This design was run with a modified .lib file in place of the original IHP SG13G2 PDK's. Gate delays, capacitances and power were changed (see the excerpt below), so these are not the results of the original IHP SG13G2. The PDK's .lef, .gds and wire RC files are unchanged.

<file path="src/rtl/gardner_ted_filter.sv">
// Gardner timing-error detector with a proportional-integral loop filter.
// Captures on-time and mid-symbol I/Q samples around the corrector's strobe,
// forms the Gardner error once per symbol and publishes the negated,
// filtered error that the corrector adds to its sampling increment.
module gardner_ted_filter #(
  parameter int WIDTH     = 16,
  parameter int HALF_SYM  = 16,
  parameter int KP_SHIFT  = 4,
  parameter int KI_SHIFT  = 8,
  parameter int ACC_WIDTH = 32
) (
  input  logic                    clk,
  input  logic                    rst_n,
  input  logic                    en,
  input  logic                    strobe,
  input  logic signed [WIDTH-1:0] I_32M,
  input  logic signed [WIDTH-1:0] Q_32M,
  output logic signed [WIDTH-1:0] error_n,
  output logic                    err_valid,
  output logic                    sync_err
);

  // Product width: (WIDTH+1)-bit difference times WIDTH-bit sample.
  localparam int PROD_W = 2 * WIDTH + 1;
  // Sum of the I and Q products; exact for any input.
  localparam int TED_W  = 2 * WIDTH + 2;
  // Error after dropping WIDTH-1 fraction bits.
  localparam int TS_W   = WIDTH + 3;
  // Integrator update headroom and filter output headroom.
  localparam int ACC_X  = ACC_WIDTH + 1;
  localparam int SUM_W  = ACC_WIDTH + 2;

  localparam logic [7:0] HALF_CNT = 8'(HALF_SYM);

  localparam logic signed [ACC_X-1:0] ACC_MAX = {2'b00, {(ACC_WIDTH-1){1'b1}}};
  localparam logic signed [ACC_X-1:0] ACC_MIN = -ACC_MAX;
  localparam logic signed [SUM_W-1:0] OUT_MAX = SUM_W'({1'b0, {(WIDTH-1){1'b1}}});
  localparam logic signed [SUM_W-1:0] OUT_MIN = -OUT_MAX;

  typedef enum logic [2:0] {
    S_IDLE,
    S_WAIT_MID,
    S_WAIT_ON,
    S_MUL,
    S_FILT
  } state_t;

  state_t state, state_nxt;

  logic [7:0] cnt;

  logic cap_prev, cap_mid, cap_cur, shift_cur;
  logic do_mul, do_filt, accept, viol;

  logic signed [WIDTH-1:0] prev_i, prev_q, mid_i, mid_q, cur_i, cur_q;

  logic signed [WIDTH:0]     diff_i, diff_q;
  logic signed [PROD_W-1:0]  prod_i, prod_q;
  logic signed [TED_W-1:0]   ted_sum, ted;
  logic signed [TS_W-1:0]    ted_s, p_term, i_term;
  logic signed [ACC_X-1:0]   integ_sum;
  logic signed [ACC_WIDTH-1:0] integ, integ_new;
  logic signed [SUM_W-1:0]   filt_sum, filt_neg;
  logic                      unused_ted_lsb;

  // Symmetric clip of the integrator update to +/-(2^(ACC_WIDTH-1)-1).
  function automatic logic signed [ACC_WIDTH-1:0] sat_acc(input logic signed [ACC_X-1:0] x);
    logic signed [ACC_X-1:0] y;
    if (x > ACC_MAX)      y = ACC_MAX;
    else if (x < ACC_MIN) y = ACC_MIN;
    else                  y = x;
    return y[ACC_WIDTH-1:0];
  endfunction

  // Symmetric clip of the output; the most negative code is never produced.
  function automatic logic signed [WIDTH-1:0] sat_w(input logic signed [SUM_W-1:0] x);
    logic signed [SUM_W-1:0] y;
    if (x > OUT_MAX)      y = OUT_MAX;
    else if (x < OUT_MIN) y = OUT_MIN;
    else                  y = x;
    return y[WIDTH-1:0];
  endfunction

  // Next-state and capture decode; a strobe in S_WAIT_MID always resyncs.
  always_comb begin
    state_nxt = state;
    cap_prev  = 1'b0;
    cap_mid   = 1'b0;
    cap_cur   = 1'b0;
    shift_cur = 1'b0;
    do_mul    = 1'b0;
    do_filt   = 1'b0;
    accept    = 1'b0;
    viol      = 1'b0;
    if (!en) begin
      state_nxt = S_IDLE;
    end else begin
      case (state)
        S_IDLE: begin
          if (strobe) begin
            cap_prev  = 1'b1;
            accept    = 1'b1;
            state_nxt = S_WAIT_MID;
          end
        end
        S_WAIT_MID: begin
          if (strobe) begin
            cap_prev = 1'b1;
            accept   = 1'b1;
            viol     = 1'b1;
          end else if (cnt == HALF_CNT) begin
            cap_mid   = 1'b1;
            state_nxt = S_WAIT_ON;
          end
        end
        S_WAIT_ON: begin
          if (strobe) begin
            cap_cur   = 1'b1;
            accept    = 1'b1;
            state_nxt = S_MUL;
          end
        end
        S_MUL: begin
          do_mul    = 1'b1;
          viol      = strobe;
          state_nxt = S_FILT;
        end
        S_FILT: begin
          do_filt   = 1'b1;
          viol      = strobe;
          shift_cur = 1'b1;
          state_nxt = S_WAIT_MID;
        end
        default: state_nxt = S_IDLE;
      endcase
    end
  end

  // State register.
  always_ff @(posedge clk or negedge rst_n) begin
    if (!rst_n) state <= S_IDLE;
    else        state <= state_nxt;
  end

  // Cycles since the last accepted strobe, saturating so it never wraps.
  always_ff @(posedge clk or negedge rst_n) begin
    if (!rst_n)              cnt <= '0;
    else if (accept)         cnt <= 8'd1;
    else if (cnt != 8'hFF)   cnt <= cnt + 8'd1;
  end

  // ---- Capture stage: previous, mid-symbol and current samples ----
  // Sample capture; the closing sample becomes the next symbol's previous one.
  always_ff @(posedge clk or negedge rst_n) begin
    if (!rst_n) begin
      prev_i <= '0;
      prev_q <= '0;
      mid_i  <= '0;
      mid_q  <= '0;
      cur_i  <= '0;
      cur_q  <= '0;
    end else begin
      if (cap_prev) begin
        prev_i <= I_32M;
        prev_q <= Q_32M;
      end else if (shift_cur) begin
        prev_i <= cur_i;
        prev_q <= cur_q;
      end
      if (cap_mid) begin
        mid_i <= I_32M;
        mid_q <= Q_32M;
      end
      if (cap_cur) begin
        cur_i <= I_32M;
        cur_q <= Q_32M;
      end
    end
  end

  // ---- Multiply stage: Gardner error, full precision ----
  always_comb begin
    diff_i  = {prev_i[WIDTH-1], prev_i} - {cur_i[WIDTH-1], cur_i};
    diff_q  = {prev_q[WIDTH-1], prev_q} - {cur_q[WIDTH-1], cur_q};
    prod_i  = PROD_W'(mid_i) * PROD_W'(diff_i);
    prod_q  = PROD_W'(mid_q) * PROD_W'(diff_q);
    ted_sum = TED_W'(prod_i) + TED_W'(prod_q);
  end

  // Error register, loaded once per symbol.
  always_ff @(posedge clk or negedge rst_n) begin
    if (!rst_n)      ted <= '0;
    else if (do_mul) ted <= ted_sum;
  end

  // ---- Filter stage: scale, integrate, negate and clip ----
  always_comb begin
    ted_s          = ted[TED_W-1:WIDTH-1];
    unused_ted_lsb = ^ted[WIDTH-2:0];
    p_term         = ted_s >>> KP_SHIFT;
    i_term         = ted_s >>> KI_SHIFT;
    integ_sum      = ACC_X'(integ) + ACC_X'(i_term);
    integ_new      = sat_acc(integ_sum);
    filt_sum       = SUM_W'(p_term) + SUM_W'(integ_new);
    filt_neg       = -filt_sum;
  end

  // Integrator and output; both hold while the loop is disabled.
  always_ff @(posedge clk or negedge rst_n) begin
    if (!rst_n) begin
      integ   <= '0;
      error_n <= '0;
    end else if (do_filt) begin
      integ   <= integ_new;
      error_n <= sat_w(filt_neg);
    end
  end

  // Output strobes, registered alongside error_n.
  always_ff @(posedge clk or negedge rst_n) begin
    if (!rst_n) begin
      err_valid <= 1'b0;
      sync_err  <= 1'b0;
    end else begin
      err_valid <= do_filt;
      sync_err  <= viol;
    end
  end

endmodule

</file>
<file path="config.mk">
export PLATFORM = ihp-sg13g2
export DESIGN_NAME = gardner_ted_filter
export DESIGN_NICKNAME = d
export VERILOG_FILES = /design/src/rtl/gardner_ted_filter.sv
export SDC_FILE = /design/constraint.sdc
export NUM_CORES = 2
export LEC_CHECK = 0
export ABC_AREA = 1
export BUFFER_PORTS_ARGS = -buffer_cell sg13g2_buf_2
export CORE_ASPECT_RATIO = 0.6
export CORE_MARGIN = 22
export CORE_UTILIZATION = 25
export CTS_CLUSTER_SIZE = 4
export DETAILED_ROUTE_END_ITERATION = 7
export GPL_TIMING_DRIVEN = 0
export LIB_FILES = /design/modified/sg13g2_stdcell_typ_1p20V_25C.lib
export PLACE_DENSITY_LB_ADDON = 0.3
export SYNTH_ARGS = -nofsm -noshare
export SYNTH_HDL_FRONTEND = slang
export SYNTH_SLANG_ARGS = --single-unit
</file>
<file path="constraint.sdc">
create_clock -name clk -period 4 [get_ports clk]
set_input_delay 0.2 -clock clk [delete_from_list [all_inputs] [get_ports clk]]
set_output_delay 0.2 -clock clk [all_outputs]
set_load 0.005 [all_outputs]
</file>
<file path="ihp-sg13g2_excerpts/config.mk">
# Some lines of ihp-sg13g2/config.mk
# The design's config.mk overrides what is set with ?=.
export DONT_USE_CELLS += \
sg13g2_lgcp_1 \
sg13g2_sighold \
sg13g2_slgcp_1 \
sg13g2_dfrbp_2
export MIN_ROUTING_LAYER    ?= Metal2
export MAX_ROUTING_LAYER    ?= Metal5
</file>
<file path="ihp-sg13g2_excerpts/tech.lef">
# Some lines of ihp-sg13g2/lef/sg13g2_tech.lef
LAYER Metal2
  TYPE ROUTING ;
  DIRECTION VERTICAL ;
  PITCH 0.48 ;
  WIDTH 0.20 ;
END Metal2
LAYER Metal3
  TYPE ROUTING ;
  DIRECTION HORIZONTAL ;
  PITCH 0.42 ;
  WIDTH 0.20 ;
END Metal3
LAYER Metal4
  TYPE ROUTING ;
  DIRECTION VERTICAL ;
  PITCH 0.48 ;
  WIDTH 0.20 ;
END Metal4
LAYER Metal5
  TYPE ROUTING ;
  DIRECTION HORIZONTAL ;
  PITCH 0.42 ;
  WIDTH 0.20 ;
END Metal5
# Some lines of ihp-sg13g2/lef/sg13g2_stdcell.lef
SITE CoreSite
  CLASS CORE ;
  SIZE 0.48 BY 3.78 ;
END CoreSite
</file>
<file path="ihp-sg13g2_excerpts/setRC.tcl">
# Some lines of ihp-sg13g2/setRC.tcl
# kohm/um and pF/um, for estimates until the routed wires are extracted.
set_layer_rc -layer Metal2 -resistance 2.53519E-03 -capacitance 1.69121E-04
set_layer_rc -layer Metal3 -resistance 1.54329E-03 -capacitance 1.82832E-04
set_layer_rc -layer Metal4 -resistance 6.31424E-04 -capacitance 1.66454E-04
set_layer_rc -layer Metal5 -resistance 6.84051E-04 -capacitance 8.57431E-05
set_wire_rc -signal -resistance 2.07259E-03 -capacitance 1.73072E-04
set_wire_rc -clock -resistance 2.48603E-03 -capacitance 1.44812E-04
</file>
<file path="ihp-sg13g2_excerpts/modified/cells.lib">
/* modified .lib (not the original values) */
/* Excerpt of the modified library that the flow read. It holds, for a selection of cell families,
   the type with the most total area after synthesis. Some cells of the worst setup path after
   layout are included. Delay tables are given for some arcs of that path, cut to the rows and
   columns near its slews and loads. Of an arc's conditions, only those that set its delay on the
   path are kept. Further tables are examples, with their first few index points only. Other cells,
   attributes and tables are omitted. */
/* /design/modified/sg13g2_stdcell_typ_1p20V_25C.lib (modified) */
library (sg13g2_stdcell_typ_1p20V_25C) {
  delay_model : table_lookup;
  capacitive_load_unit (1,pf);
  leakage_power_unit : "1pW";
  time_unit : "1ns";
  voltage_unit : "1V";
  nom_voltage : 1.2;
  power_lut_template (POWER_7x7ds1) {
    variable_1 : input_transition_time;
    variable_2 : total_output_net_capacitance;
  }
  lu_table_template (TIMING_DELAY_7x7ds1) {
    variable_1 : input_net_transition;
    variable_2 : total_output_net_capacitance;
  }
  power_lut_template (passive_POWER_7x1ds1) {
    variable_1 : input_transition_time;
  }
  cell (sg13g2_a21oi_1) {
    area : 9.072;
    cell_leakage_power : 130.504;
    pin (Y) {
      direction : "output";
      function : "!((A1*A2)+B1)";
      max_capacitance : 0.3;
    }
    pin (A1) {
      direction : "input";
      capacitance : 0.00226044;
    }
    pin (A2) {
      direction : "input";
      capacitance : 0.00228712;
    }
    pin (B1) {
      direction : "input";
      capacitance : 0.00215872;
    }
  }
  cell (sg13g2_a21oi_2) {
    area : 14.5152;
    pin (Y) {
      direction : "output";
      function : "!((A1*A2)+B1)";
      max_capacitance : 0.6;
      timing () {
        related_pin : "B1";
        timing_sense : negative_unate;
        timing_type : combinational;
        when : "(A1 * !A2)";
        cell_rise (TIMING_DELAY_7x7ds1) {
          index_1 ("0.0186, 0.0966");
          index_2 ("0.001, 0.0468");
          values ( \
            "0.0341693, 0.150618", \
            "0.0561462, 0.180569" \
          );
        }
      }
    }
    pin (A1) {
      direction : "input";
      capacitance : 0.00435978;
    }
    pin (A2) {
      direction : "input";
      capacitance : 0.00456021;
    }
    pin (B1) {
      direction : "input";
      capacitance : 0.00423008;
    }
  }
  cell (sg13g2_and2_1) {
    area : 9.072;
    cell_leakage_power : 123.849;
    pin (X) {
      direction : "output";
      function : "(A*B)";
      max_capacitance : 0.3;
      timing () {
        related_pin : "A";
        timing_sense : positive_unate;
        timing_type : combinational;
        cell_rise (TIMING_DELAY_7x7ds1) {
          index_1 ("0.0186, 0.0966");
          index_2 ("0.001, 0.0234, 0.039");
          values ( \
            "0.0483972, 0.0986099, 0.130513", \
            "0.0718957, 0.122819, 0.154667" \
          );
        }
      }
    }
    pin (A) {
      direction : "input";
      capacitance : 0.00246628;
    }
    pin (B) {
      direction : "input";
      capacitance : 0.00246004;
    }
  }
  cell (sg13g2_buf_1) {
    area : 7.2576;
    cell_leakage_power : 130.174;
    pin (X) {
      direction : "output";
      function : "A";
      max_capacitance : 0.3;
    }
    pin (A) {
      direction : "input";
      capacitance : 0.00244446;
    }
  }
  cell (sg13g2_buf_4) {
    area : 14.5152;
    pin (X) {
      direction : "output";
      function : "A";
      max_capacitance : 1.2;
      timing () {
        related_pin : "A";
        timing_sense : positive_unate;
        timing_type : combinational;
        cell_rise (TIMING_DELAY_7x7ds1) {
          index_1 ("0.0186, 0.0966");
          index_2 ("0.001, 0.0936, 0.156");
          values ( \
            "0.0517298, 0.106925, 0.139061", \
            "0.0821703, 0.138228, 0.170197" \
          );
        }
        cell_fall (TIMING_DELAY_7x7ds1) {
          index_1 ("0.0186, 0.0966, 0.174");
          index_2 ("0.001, 0.0936");
          values ( \
            "0.0455846, 0.0924516", \
            "0.0728869, 0.12049", \
            "0.0909032, 0.140029" \
          );
        }
      }
    }
    pin (A) {
      direction : "input";
      capacitance : 0.00399832;
    }
  }
  cell (sg13g2_dfrbpq_1) {
    area : 48.9888;
    cell_leakage_power : 433.939;
    pin (Q) {
      direction : "output";
      function : "IQ";
      max_capacitance : 0.3;
    }
    pin (CLK) {
      direction : "input";
      capacitance : 0.0025758;
      internal_power () {
        rise_power (passive_POWER_7x1ds1) {
          index_1 ("0.0186, 0.0966");
          values ( \
            "0.00596527, 0.00575667" \
          );
        }
      }
    }
    pin (D) {
      direction : "input";
      capacitance : 0.00132025;
    }
    pin (RESET_B) {
      direction : "input";
      capacitance : 0.00473059;
    }
    ff (IQ,IQN) {
      clear : "RESET_B'";
      clocked_on : "CLK";
      next_state : "D";
    }
  }
  cell (sg13g2_dfrbpq_2) {
    area : 50.8032;
    pin (Q) {
      direction : "output";
      function : "IQ";
      max_capacitance : 0.6;
      timing () {
        related_pin : "CLK";
        timing_sense : non_unate;
        timing_type : rising_edge;
        cell_rise (TIMING_DELAY_7x7ds1) {
          index_1 ("0.0186, 0.0966");
          index_2 ("0.001, 0.0468");
          values ( \
            "0.162455, 0.232068", \
            "0.198877, 0.268481" \
          );
        }
      }
    }
    pin (CLK) {
      direction : "input";
      capacitance : 0.00258453;
    }
    pin (D) {
      direction : "input";
      capacitance : 0.00132365;
    }
    pin (RESET_B) {
      direction : "input";
      capacitance : 0.00477157;
    }
    ff (IQ,IQN) {
      clear : "RESET_B'";
      clocked_on : "CLK";
      next_state : "D";
    }
  }
  cell (sg13g2_inv_1) {
    area : 5.4432;
    cell_leakage_power : 56.7029;
    pin (Y) {
      direction : "output";
      function : "!(A)";
      max_capacitance : 0.3;
    }
    pin (A) {
      direction : "input";
      capacitance : 0.00263805;
    }
  }
  cell (sg13g2_inv_2) {
    area : 7.2576;
    pin (Y) {
      direction : "output";
      function : "!(A)";
      max_capacitance : 0.6;
      timing () {
        related_pin : "A";
        timing_sense : negative_unate;
        timing_type : combinational;
        cell_fall (TIMING_DELAY_7x7ds1) {
          index_1 ("0.0186, 0.0966");
          index_2 ("0.001, 0.0468");
          values ( \
            "0.0174758, 0.0723836", \
            "0.0345603, 0.118421" \
          );
        }
      }
    }
    pin (A) {
      direction : "input";
      capacitance : 0.00522089;
    }
  }
  cell (sg13g2_mux2_1) {
    area : 18.144;
    cell_leakage_power : 160.12;
    pin (X) {
      direction : "output";
      function : "(!S*A0)+(S*A1)";
      max_capacitance : 0.3;
      timing () {
        related_pin : "A0";
        timing_sense : positive_unate;
        timing_type : combinational;
        cell_rise (TIMING_DELAY_7x7ds1) {
          index_1 ("0.0186, 0.0966, 0.174");
          index_2 ("0.001, 0.0234, 0.039");
          values ( \
            "0.0832059, 0.157582, 0.204333", \
            "0.120608, 0.195335, 0.242187", \
            "0.14606, 0.221728, 0.26873" \
          );
        }
      }
    }
    pin (A0) {
      direction : "input";
      capacitance : 0.00241908;
    }
    pin (A1) {
      direction : "input";
      capacitance : 0.00250961;
    }
    pin (S) {
      direction : "input";
      capacitance : 0.00439377;
    }
  }
  cell (sg13g2_nand2_1) {
    area : 7.2576;
    cell_leakage_power : 49.5598;
    pin (Y) {
      direction : "output";
      function : "!(A*B)";
      max_capacitance : 0.3;
      internal_power () {
        related_pin : "B";
        rise_power (POWER_7x7ds1) {
          index_1 ("0.0186, 0.0966");
          index_2 ("0.001, 0.0234, 0.039");
          values ( \
            "0.00105498, 0.00113478, 0.00112143", \
            "0.000972477, 0.00106115, 0.00106396" \
          );
        }
      }
    }
    pin (A) {
      direction : "input";
      capacitance : 0.00230874;
    }
    pin (B) {
      direction : "input";
      capacitance : 0.0023825;
    }
  }
  cell (sg13g2_nand2_2) {
    area : 10.8864;
    pin (Y) {
      direction : "output";
      function : "!(A*B)";
      max_capacitance : 0.6;
      timing () {
        related_pin : "A";
        timing_sense : negative_unate;
        timing_type : combinational;
        cell_rise (TIMING_DELAY_7x7ds1) {
          index_1 ("0.0186, 0.0966");
          index_2 ("0.001, 0.0468, 0.078");
          values ( \
            "0.013698, 0.0580844, 0.0871442", \
            "0.0261112, 0.0866658, 0.116734" \
          );
        }
      }
    }
    pin (A) {
      direction : "input";
      capacitance : 0.0044733;
    }
    pin (B) {
      direction : "input";
      capacitance : 0.0045705;
    }
  }
  cell (sg13g2_nor2_1) {
    area : 7.2576;
    cell_leakage_power : 58.8757;
    pin (Y) {
      direction : "output";
      function : "!(A+B)";
      max_capacitance : 0.3;
      timing () {
        related_pin : "A";
        timing_sense : negative_unate;
        timing_type : combinational;
        cell_rise (TIMING_DELAY_7x7ds1) {
          index_1 ("0.0186, 0.0966");
          index_2 ("0.001, 0.0234");
          values ( \
            "0.0465622, 0.191938", \
            "0.0728278, 0.226484" \
          );
        }
      }
    }
    pin (A) {
      direction : "input";
      capacitance : 0.00294946;
    }
    pin (B) {
      direction : "input";
      capacitance : 0.00283149;
    }
  }
  cell (sg13g2_o21ai_1) {
    area : 9.072;
    cell_leakage_power : 79.7832;
    pin (Y) {
      direction : "output";
      function : "!((A1+A2)*B1)";
      max_capacitance : 0.3;
      timing () {
        related_pin : "A1";
        timing_sense : negative_unate;
        timing_type : combinational;
        cell_rise (TIMING_DELAY_7x7ds1) {
          index_1 ("0.0186, 0.0966");
          index_2 ("0.001, 0.0234, 0.039");
          values ( \
            "0.0842203, 0.28177, 0.41704", \
            "0.120139, 0.3226, 0.458227" \
          );
        }
      }
    }
    pin (A1) {
      direction : "input";
      capacitance : 0.0028321;
    }
    pin (A2) {
      direction : "input";
      capacitance : 0.0028061;
    }
    pin (B1) {
      direction : "input";
      capacitance : 0.00269609;
    }
  }
  cell (sg13g2_or2_1) {
    area : 9.072;
    cell_leakage_power : 112.597;
    pin (X) {
      direction : "output";
      function : "(A+B)";
      max_capacitance : 0.3;
      timing () {
        related_pin : "A";
        timing_sense : positive_unate;
        timing_type : combinational;
        cell_rise (TIMING_DELAY_7x7ds1) {
          index_1 ("0.0186, 0.0966");
          index_2 ("0.001, 0.0234");
          values ( \
            "0.059185, 0.128458", \
            "0.0982069, 0.168029" \
          );
        }
      }
    }
    pin (A) {
      direction : "input";
      capacitance : 0.00207375;
    }
    pin (B) {
      direction : "input";
      capacitance : 0.00192958;
    }
  }
  cell (sg13g2_xnor2_1) {
    area : 14.5152;
    cell_leakage_power : 132.442;
    pin (Y) {
      direction : "output";
      function : "!(A^B)";
      max_capacitance : 0.3;
      timing () {
        related_pin : "B";
        timing_sense : non_unate;
        timing_type : combinational;
        cell_rise (TIMING_DELAY_7x7ds1) {
          index_1 ("0.0186, 0.0966");
          index_2 ("0.001, 0.0234, 0.039");
          values ( \
            "0.0362978, 0.138762, 0.208079", \
            "0.0580881, 0.166492, 0.236033" \
          );
        }
      }
      internal_power () {
        related_pin : "B";
        rise_power (POWER_7x7ds1) {
          index_1 ("0.0186, 0.0966");
          index_2 ("0.001, 0.0234, 0.039");
          values ( \
            "0.00525008, 0.00522826, 0.00510915", \
            "0.00502753, 0.00513158, 0.00510629" \
          );
        }
      }
    }
    pin (A) {
      direction : "input";
      capacitance : 0.00539692;
    }
    pin (B) {
      direction : "input";
      capacitance : 0.00488478;
    }
  }
}
</file>
The following results are with the modified .lib, not the original.
Word-level counts from Yosys, hierarchy flattened

Cells that the tools add are included.

Logic and storage cells: 76
Memory bits (read-only): 0
Register bits: 191
Bits of input ports: 36
Memory bits (writable): 0
Memories: 0
Output and inout bits: 18
Bits in latches: 0

Reduce and logical (&&, ||, !) cells: 7
Order comparisons: 4
Eq/ne operators: 10
Bitwise operators: 0
Add/subtract/negate cells: 7
Multiply operators: 2
Divide/modulo/power cells: 0
Multiplexer cells: 33
Shift operators: 0

Operators by type and width:

| operator                                             | number |
|---|---|
| 2-to-1 mux 16 bit                                    | 6 |
| multiplier 16 x 17 -> 33 bit                         | 2 |
| 2-to-1 mux 32 bit                                    | 2 |
| adder 33 x 33 -> 34 bit                              | 1 |
| > comparator 34 x 16 -> 1 bit, second input constant | 1 |
| < comparator 34 x 16 -> 1 bit, second input constant | 1 |
| negator 33 -> 34 bit                                 | 1 |
| subtractor 16 x 16 -> 17 bit                         | 2 |
| adder 15 x 32 -> 33 bit                              | 1 |
| adder 32 x 11 -> 33 bit                              | 1 |
| > comparator 33 x 32 -> 1 bit, second input constant | 1 |
| < comparator 33 x 32 -> 1 bit, second input constant | 1 |
| 2-to-1 mux 1 bit                                     | 16 |
| 2-to-1 mux 8 bit                                     | 2 |
| 2-to-1 mux 3 bit                                     | 5 |
| case mux 3 bit (5 select lines)                      | 1 |
| inequality test 3 bit, second input constant         | 4 |
| adder 8 x 1 -> 8 bit, second input constant          | 1 |
| equality test 8 x 5 -> 1 bit, second input constant  | 1 |
| inequality test 8 bit, second input constant         | 1 |
| equality test 3 x 2 -> 1 bit, second input constant  | 2 |
| AND reduction 4 bit                                  | 1 |
| nonzero test 2 bit                                   | 2 |
| OR reduction 2 bit                                   | 2 |
| 5 further kinds                                      | 5 |

Longest topological paths before layout

Depth in word-level cells: 9
Mapped depth: 77
Mapped depth without buffers: 71

Least setup slack after synthesis

OpenSTA, ideal clock, no wires.

Kind: register to register
From: register prev_q[0]
To: register ted[33]
Arrival time: 3.121 ns
Clock period less this slack: 3.236 ns
Path buffers: 7
Required time: 3.885 ns
Library setup time: 0.115 ns
Path slack: 0.764 ns
Cell stages (with the launch flop): 56
Cell sequence: dfrbpq_1 > inv_8 > nand2_2 > a21oi_2 > nand2_2 > nand3_1 > buf_4 > nand3_1 > nand3_1 > nand3_1 > buf_4 > nand3_1 > nand2_2 > nand3_1 > nand2_2 > nand3_1 > buf_4 > nand2_2 > [20 not listed] > xor2_1 > xor2_1 > xor2_1 > xor2_1 > xnor2_1 > xnor2_1 > xnor2_1 > xnor2_1 > nand2_1 > nand2_2 > nand2_2 > nand2_2 > nand3_1 > nand2_2 > nand2_1 > nand2_2 > nand2_2 > a21oi_2

Longest elaborated chain between the ends: 3

RTL lines:

| element                      | line | RTL |
|---|---|---|
| start, declared              | 55   | `logic signed [WIDTH-1:0] prev_i, prev_q, mid_i, mid_q, cur_i, cur_q;` |
| start signal, assigned       | 168  | `prev_q <= cur_q;` |
| subtractor 16 x 16 -> 17 bit | 184  | `diff_q = {prev_q[WIDTH-1], prev_q} - {cur_q[WIDTH-1], cur_q};` |
| multiplier 16 x 17 -> 33 bit | 186  | `prod_q = PROD_W'(mid_q) * PROD_W'(diff_q);` |
| adder 33 x 33 -> 34 bit      | 187  | `ted_sum = TED_W'(prod_i) + TED_W'(prod_q);` |
| end signal, assigned         | 193  | `else if (do_mul) ted <= ted_sum;` |
| end, declared                | 59   | `logic signed [TED_W-1:0] ted_sum, ted;` |

No other way between the ends.
A chain may end at the register's enable or synchronous reset.

Worst setup path in the final report

From: register cur_q[1]
To: register ted[19]

Longest elaborated chain between the ends: 3

RTL lines:

| element                      | line | RTL |
|---|---|---|
| start, declared              | 55   |  |
| start signal, assigned       | 161  | `cur_q <= '0;` |
| start signal, assigned       | 176  | `cur_q <= Q_32M;` |
| subtractor 16 x 16 -> 17 bit | 184  |  |
| multiplier 16 x 17 -> 33 bit | 186  |  |
| adder 33 x 33 -> 34 bit      | 187  |  |

No other way between the ends.

Cells and area after synthesis, for the excerpt's cell types

Instances and area:

| cell type                     | number | area (um^2) |
|---|---|---|
| nand2_1                       | 3021   | 21925.2 |
| dfrbpq_1                      | 172    | 8426.1 |
| xnor2_1                       | 529    | 7678.5 |
| inv_1                         | 951    | 5176.5 |
| o21ai_1                       | 310    | 2812.3 |
| buf_1                         | 283    | 2053.9 |
| nand2_2                       | 176    | 1916.0 |
| a21oi_1                       | 166    | 1506.0 |
| buf_4                         | 44     | 638.7 |
| nor2_1                        | 75     | 544.3 |
| and2_1                        | 31     | 281.2 |
| a21oi_2                       | 15     | 217.7 |
| inv_2                         | 22     | 159.7 |
| or2_1                         | 13     | 117.9 |
| mux2_1                        | 2      | 36.3 |
| types not in the excerpt (19) | 2198   | 23229.6 |
| all cells                     | 8008   | 76719.9 |

Cell delays on the worst setup path of the routed design

Extracted parasitics: loads include the wires, and delays are computed at the effective capacitance, not at the whole load.

Kind: register to register
Clock arrival at the launching flip-flop: 0.2288 ns

Arc by arc:

| cell type       | timing arc | edges        | input wire delay (ns) | input transition (ns) | load capacitance (pF) | cell delay (ns) |
|---|---|---|---|---|---|---|
| dfrbpq_2        | CLK to Q   | rise to rise | 0.0000                | 0.0227                | 0.0229                | 0.1976 |
| inv_4           | A to Y     | rise to fall | 0.0003                | 0.0566                | 0.0091                | 0.0304 |
| nand2_2         | A to Y     | fall to rise | 0.0001                | 0.0195                | 0.0140                | 0.0264 |
| inv_2           | A to Y     | rise to fall | 0.0002                | 0.0295                | 0.0047                | 0.0246 |
| a21oi_2         | B1 to Y    | fall to rise | 0.0000                | 0.0153                | 0.0214                | 0.0848 |
| nand2_2         | B to Y     | rise to fall | 0.0006                | 0.0939                | 0.0078                | 0.0490 |
| nand3_1         | A to Y     | fall to rise | 0.0001                | 0.0279                | 0.0052                | 0.0272 |
| buf_4           | A to X     | rise to rise | 0.0000                | 0.0280                | 0.0096                | 0.0605 |
| nand3_1         | A to Y     | rise to fall | 0.0001                | 0.0200                | 0.0057                | 0.0488 |
| nand3_1         | A to Y     | fall to rise | 0.0000                | 0.0463                | 0.0078                | 0.0371 |
| nand3_1         | A to Y     | rise to fall | 0.0001                | 0.0345                | 0.0059                | 0.0532 |
| buf_4           | A to X     | fall to fall | 0.0001                | 0.0485                | 0.0110                | 0.0611 |
| [41 not listed] | -          | -            | -                     | -                     | -                     | - |
| buf_1           | A to X     | rise to rise | 0.0000                | 0.0180                | 0.0066                | 0.0480 |
| buf_1           | A to X     | rise to rise | 0.0001                | 0.0260                | 0.0075                | 0.0524 |
| buf_1           | A to X     | rise to rise | 0.0001                | 0.0287                | 0.0050                | 0.0481 |
| buf_1           | A to X     | rise to rise | 0.0000                | 0.0220                | 0.0046                | 0.0449 |
| buf_1           | A to X     | rise to rise | 0.0000                | 0.0205                | 0.0063                | 0.0482 |
| buf_1           | A to X     | rise to rise | 0.0001                | 0.0254                | 0.0029                | 0.0425 |
| buf_1           | A to X     | rise to rise | 0.0000                | 0.0162                | 0.0042                | 0.0423 |
| buf_1           | A to X     | rise to rise | 0.0000                | 0.0192                | 0.0038                | 0.0424 |
| buf_1           | A to X     | rise to rise | 0.0000                | 0.0184                | 0.0035                | 0.0415 |
| buf_1           | A to X     | rise to rise | 0.0000                | 0.0175                | 0.0060                | 0.0465 |
| xnor2_1         | B to Y     | rise to rise | 0.0001                | 0.0243                | 0.0278                | 0.1598 |
| a21oi_1         | A1 to Y    | rise to fall | 0.0013                | 0.1931                | 0.0041                | 0.0916 |

Arrival time: 4.0295 ns
Required time: 4.1159 ns
Path slack: 0.0865 ns

The following results are with the modified .lib, not the original.
==> results.py <==
metrics = {
    "die": {
        "start_util_pct": 25.13,
        "taps": 0,
        "dieArea_sq_um": 359200,
        "fp.dieH_um": 473.1,
        "fp.dieW_um": 759.2,
        "rows": 113,
        "ioPinCount": 54,
        "coreArea_sq_um": 305300,
    },
    "sta": {
        "rsz0062_at_grt": "true",
        "worst_clock_skew_ns": 0.02507,
        "fmax_mhz": 255.5,
        "slew_headroom_pct": 86.11,
        "drv_fanout": 2,
        "fin_crit_sh_pct": 97.84,
        "finalHoldViolCount": 0,
        "worst_pin_slew_ns": 0.3482,
        "final_max_slew_viol_count": 0,
        "fin_crit_ns": 3.914,
        "setup_viol": 0,
    },
    "hold_path": {
        "hold_class": "input port to register",
    },
    "yosys": {
        "yosysWarningCount": 1,
        "synthTopCellsByArea": "nand2_1, nand3_1, dfrbpq_1",
        "avgSynthCellArea_sq_um": 9.580,
        "synth.top_cell.area_share_pct": 28.58,
        "netlist_instances": 8008,
        "ys_seq_elements": 172,
        "ys_types": 34,
        "synth_top_cell_by_area": "nand2_1",
        "syn-cell-area_sq_um": 76720,
        "syn_nets": 8044,
        "yosysSeqAreaShare_pct": 10.98,
    },
    "placement": {
        "dp_hpwl_mm": 190.6,
        "port_buffers": 53,
        "placed_cells": 8268,
        "gp_congestion": 0.4789,
    },
    "worst_setup_path": {
        "path_class": "register to register",
        "slowest_stage": "nand3b_1",
        "crit_path_max_incr_delay_ns": 0.26,
        "cp-start-kind": "register",
        "path_common_cell": "nand3_1",
        "critPathMaxFanout": 8,
        "worstPathRequired_ns": 4.12,
        "cp.arrival_ns": 4.03,
        "cp-end-kind": "register",
    },
    "grt": {
        "grt.total_usage_pct": 7.608,
        "grt_pass1_vias": 47500,
        "grt_antenna_before_repair": 2,
        "grt_max_degree": 17,
        "grt_pass1_wl_mm": 318.3,
        "grt_overflow": 0,
    },
    "cts": {
        "tritoncts": "built",
        "clk_latency_ns": 0.24,
        "cts_sinks": 172,
        "clockBufferDepth": 3,
        "cts.htree.levels": 5,
        "clk_pin_slew_ns": 0.02,
        "ctsHoldBuffers": 0,
        "cts_root_buf": "buf_16",
        "cts_buffers": 49,
    },
    "drt": {
        "vias": 47610,
        "drtIter0Drc": 2097,
        "route.detailed.drc": 0,
        "vias_per_cell": 5.626,
        "wl_per_cell_um": 25.72,
        "ant_nets": 0,
        "first_pass_iters": 5,
        "wirelength_mm": 217.7,
    },
    "outcome": {
        "status": "finished, violations left",
        "failed_checks": "fanout limit",
    },
    "finish": {
        "layoutNonFillerInstCount": 8463,
        "multi_input_area_sq_um": 58370,
        "layout_common_cells": "nand2_1, nand3_1, inv_1",
        "syn_to_final_growth_pct": 8.746,
        "regArea_sq_um": 8437,
        "nets": 8486,
        "nFillCells": 21800,
        "layout_commonest_cell": "nand2_1",
        "layout-drive-gt1-share_pct": 9.858,
    },
    "job": {
        "drv_cap": 0,
    },
}
-- stage by stage --
step	TNS, ns	instance area, sq um	util (%)	setup WS, ns	hold WS [ns]
2_1_floorplan	0	76720	-	0.7640	0.2380
3_3_place_gp	-0.7304	77200	25.29	-0.1905	0.2531
3_5_place_dp	-3.117	78700	25.78	-0.4985	0.2501
4_1_cts	0	81830	26.80	0.003054	0.04284
5_1_grt	-1.541	83410	27.32	-0.2797	0.06929
6_report	0	83430	27.33	0.08647	0.1480
-- flip-flops by register name, summed over array words and instances, names as in the netlist --
| signal | flops |
|---|---|
| cnt | 8 |
| cur_i | 16 |
| cur_q | 16 |
| err_valid | 1 |
| error_n | 16 |
| integ | 32 |
| mid_i | 16 |
| mid_q | 16 |
| prev_i | 16 |
| prev_q | 16 |
| state | 3 |
| sync_err | 1 |
| ted | 15 |
-- cells in the mapped netlist --
| library cell | instances |
|---|---|
| nor2_1 | 75 |
| mux2_1 | 2 |
| nor2_2 | 3 |
| and2_1 | 31 |
| nand2_1 | 3021 |
| nand3b_1 | 65 |
| xnor2_1 | 529 |
| nand2b_1 | 444 |
| o21ai_1 | 310 |
| inv_8 | 1 |
| xor2_1 | 373 |
| buf_8 | 42 |
| a21oi_2 | 15 |
| or2_1 | 13 |
| nor2b_1 | 12 |
| buf_2 | 123 |
| a221oi_1 | 1 |
| nand4_1 | 29 |
| buf_4 | 44 |
| dfrbpq_1 | 172 |
| nand2_2 | 176 |
| inv_2 | 22 |
| a22oi_1 | 5 |
| nand3_1 | 1044 |
| buf_16 | 5 |
| inv_1 | 951 |
| a21oi_1 | 166 |
| a21o_1 | 22 |
| inv_4 | 12 |
| nor2b_2 | 1 |
| nor3_1 | 7 |
| nand2b_2 | 8 |
| and2_2 | 1 |
| buf_1 | 283 |
-- path summary, 6_finish.rpt --
check / start / end / slack [ns] / cells past startpoint
max: cur_q[1] / ted[19] / 0.09 / 64
max in group asynchronous: rst_n / prev_i[8] / 2.90 / 6
min in group asynchronous: rst_n / sync_err / 0.46 / 2
min reg2reg: cnt[0] / cnt[0] / 0.25 / 1
min: en / sync_err / 0.15 / 3
max reg2reg: cur_q[1] / ted[19] / 0.09 / 64
-- layer usage --
layer	part of all wire (%)	wire [um]	global-route usage (%)
Metal5	0.056	121	0
Metal4	2.3	4925	0.09275
Metal3	57	124300	16.30
Metal2	41	88280	13.65
-- cell families after synthesis --
kind of cell | Yosys count | share of synthesized area [%]
AND/OR/NAND/NOR | 4930 | 51.84
flip-flops | 172 | 10.98
multiplexers | 2 | 0.04730
buffers and inverters | 1483 | 13.70
AO/OA/AOI/OAI | 519 | 6.366
XOR/XNOR | 902 | 17.07
-- worst max-delay path, delay by kind of cell, from the launching register on --
kind | cells | cell delay [ns]
simple gates | 32 | 1.61
buf+inv | 27 | 1.44
xor+xnor | 3 | 0.37
flops | 1 | 0.20
compound gates | 2 | 0.17
-- what timing repair did --
item | 4_1_cts | 5_1_grt
endpoints found under the setup margin | 12 | 29
gates resized for setup | 84 | 224
endpoints found under the hold margin | 0 | 0
setup buffers | 55 | 92
pin swaps | 44 | 120
-- final cells by class --
class	count	area share (%)
flip-flops and latches	172	10.11
inverters	986	6.635
clock buffers	49	2.664
plain buffers	483	5.972
multi-input cells	6353	69.96
repair buffers	405	4.560
clock inverters	12	0.07829
diodes	3	0.01957
Power is not shown: default switching activity piles up to over one toggle a cycle in this logic, so the estimate is an artifact.
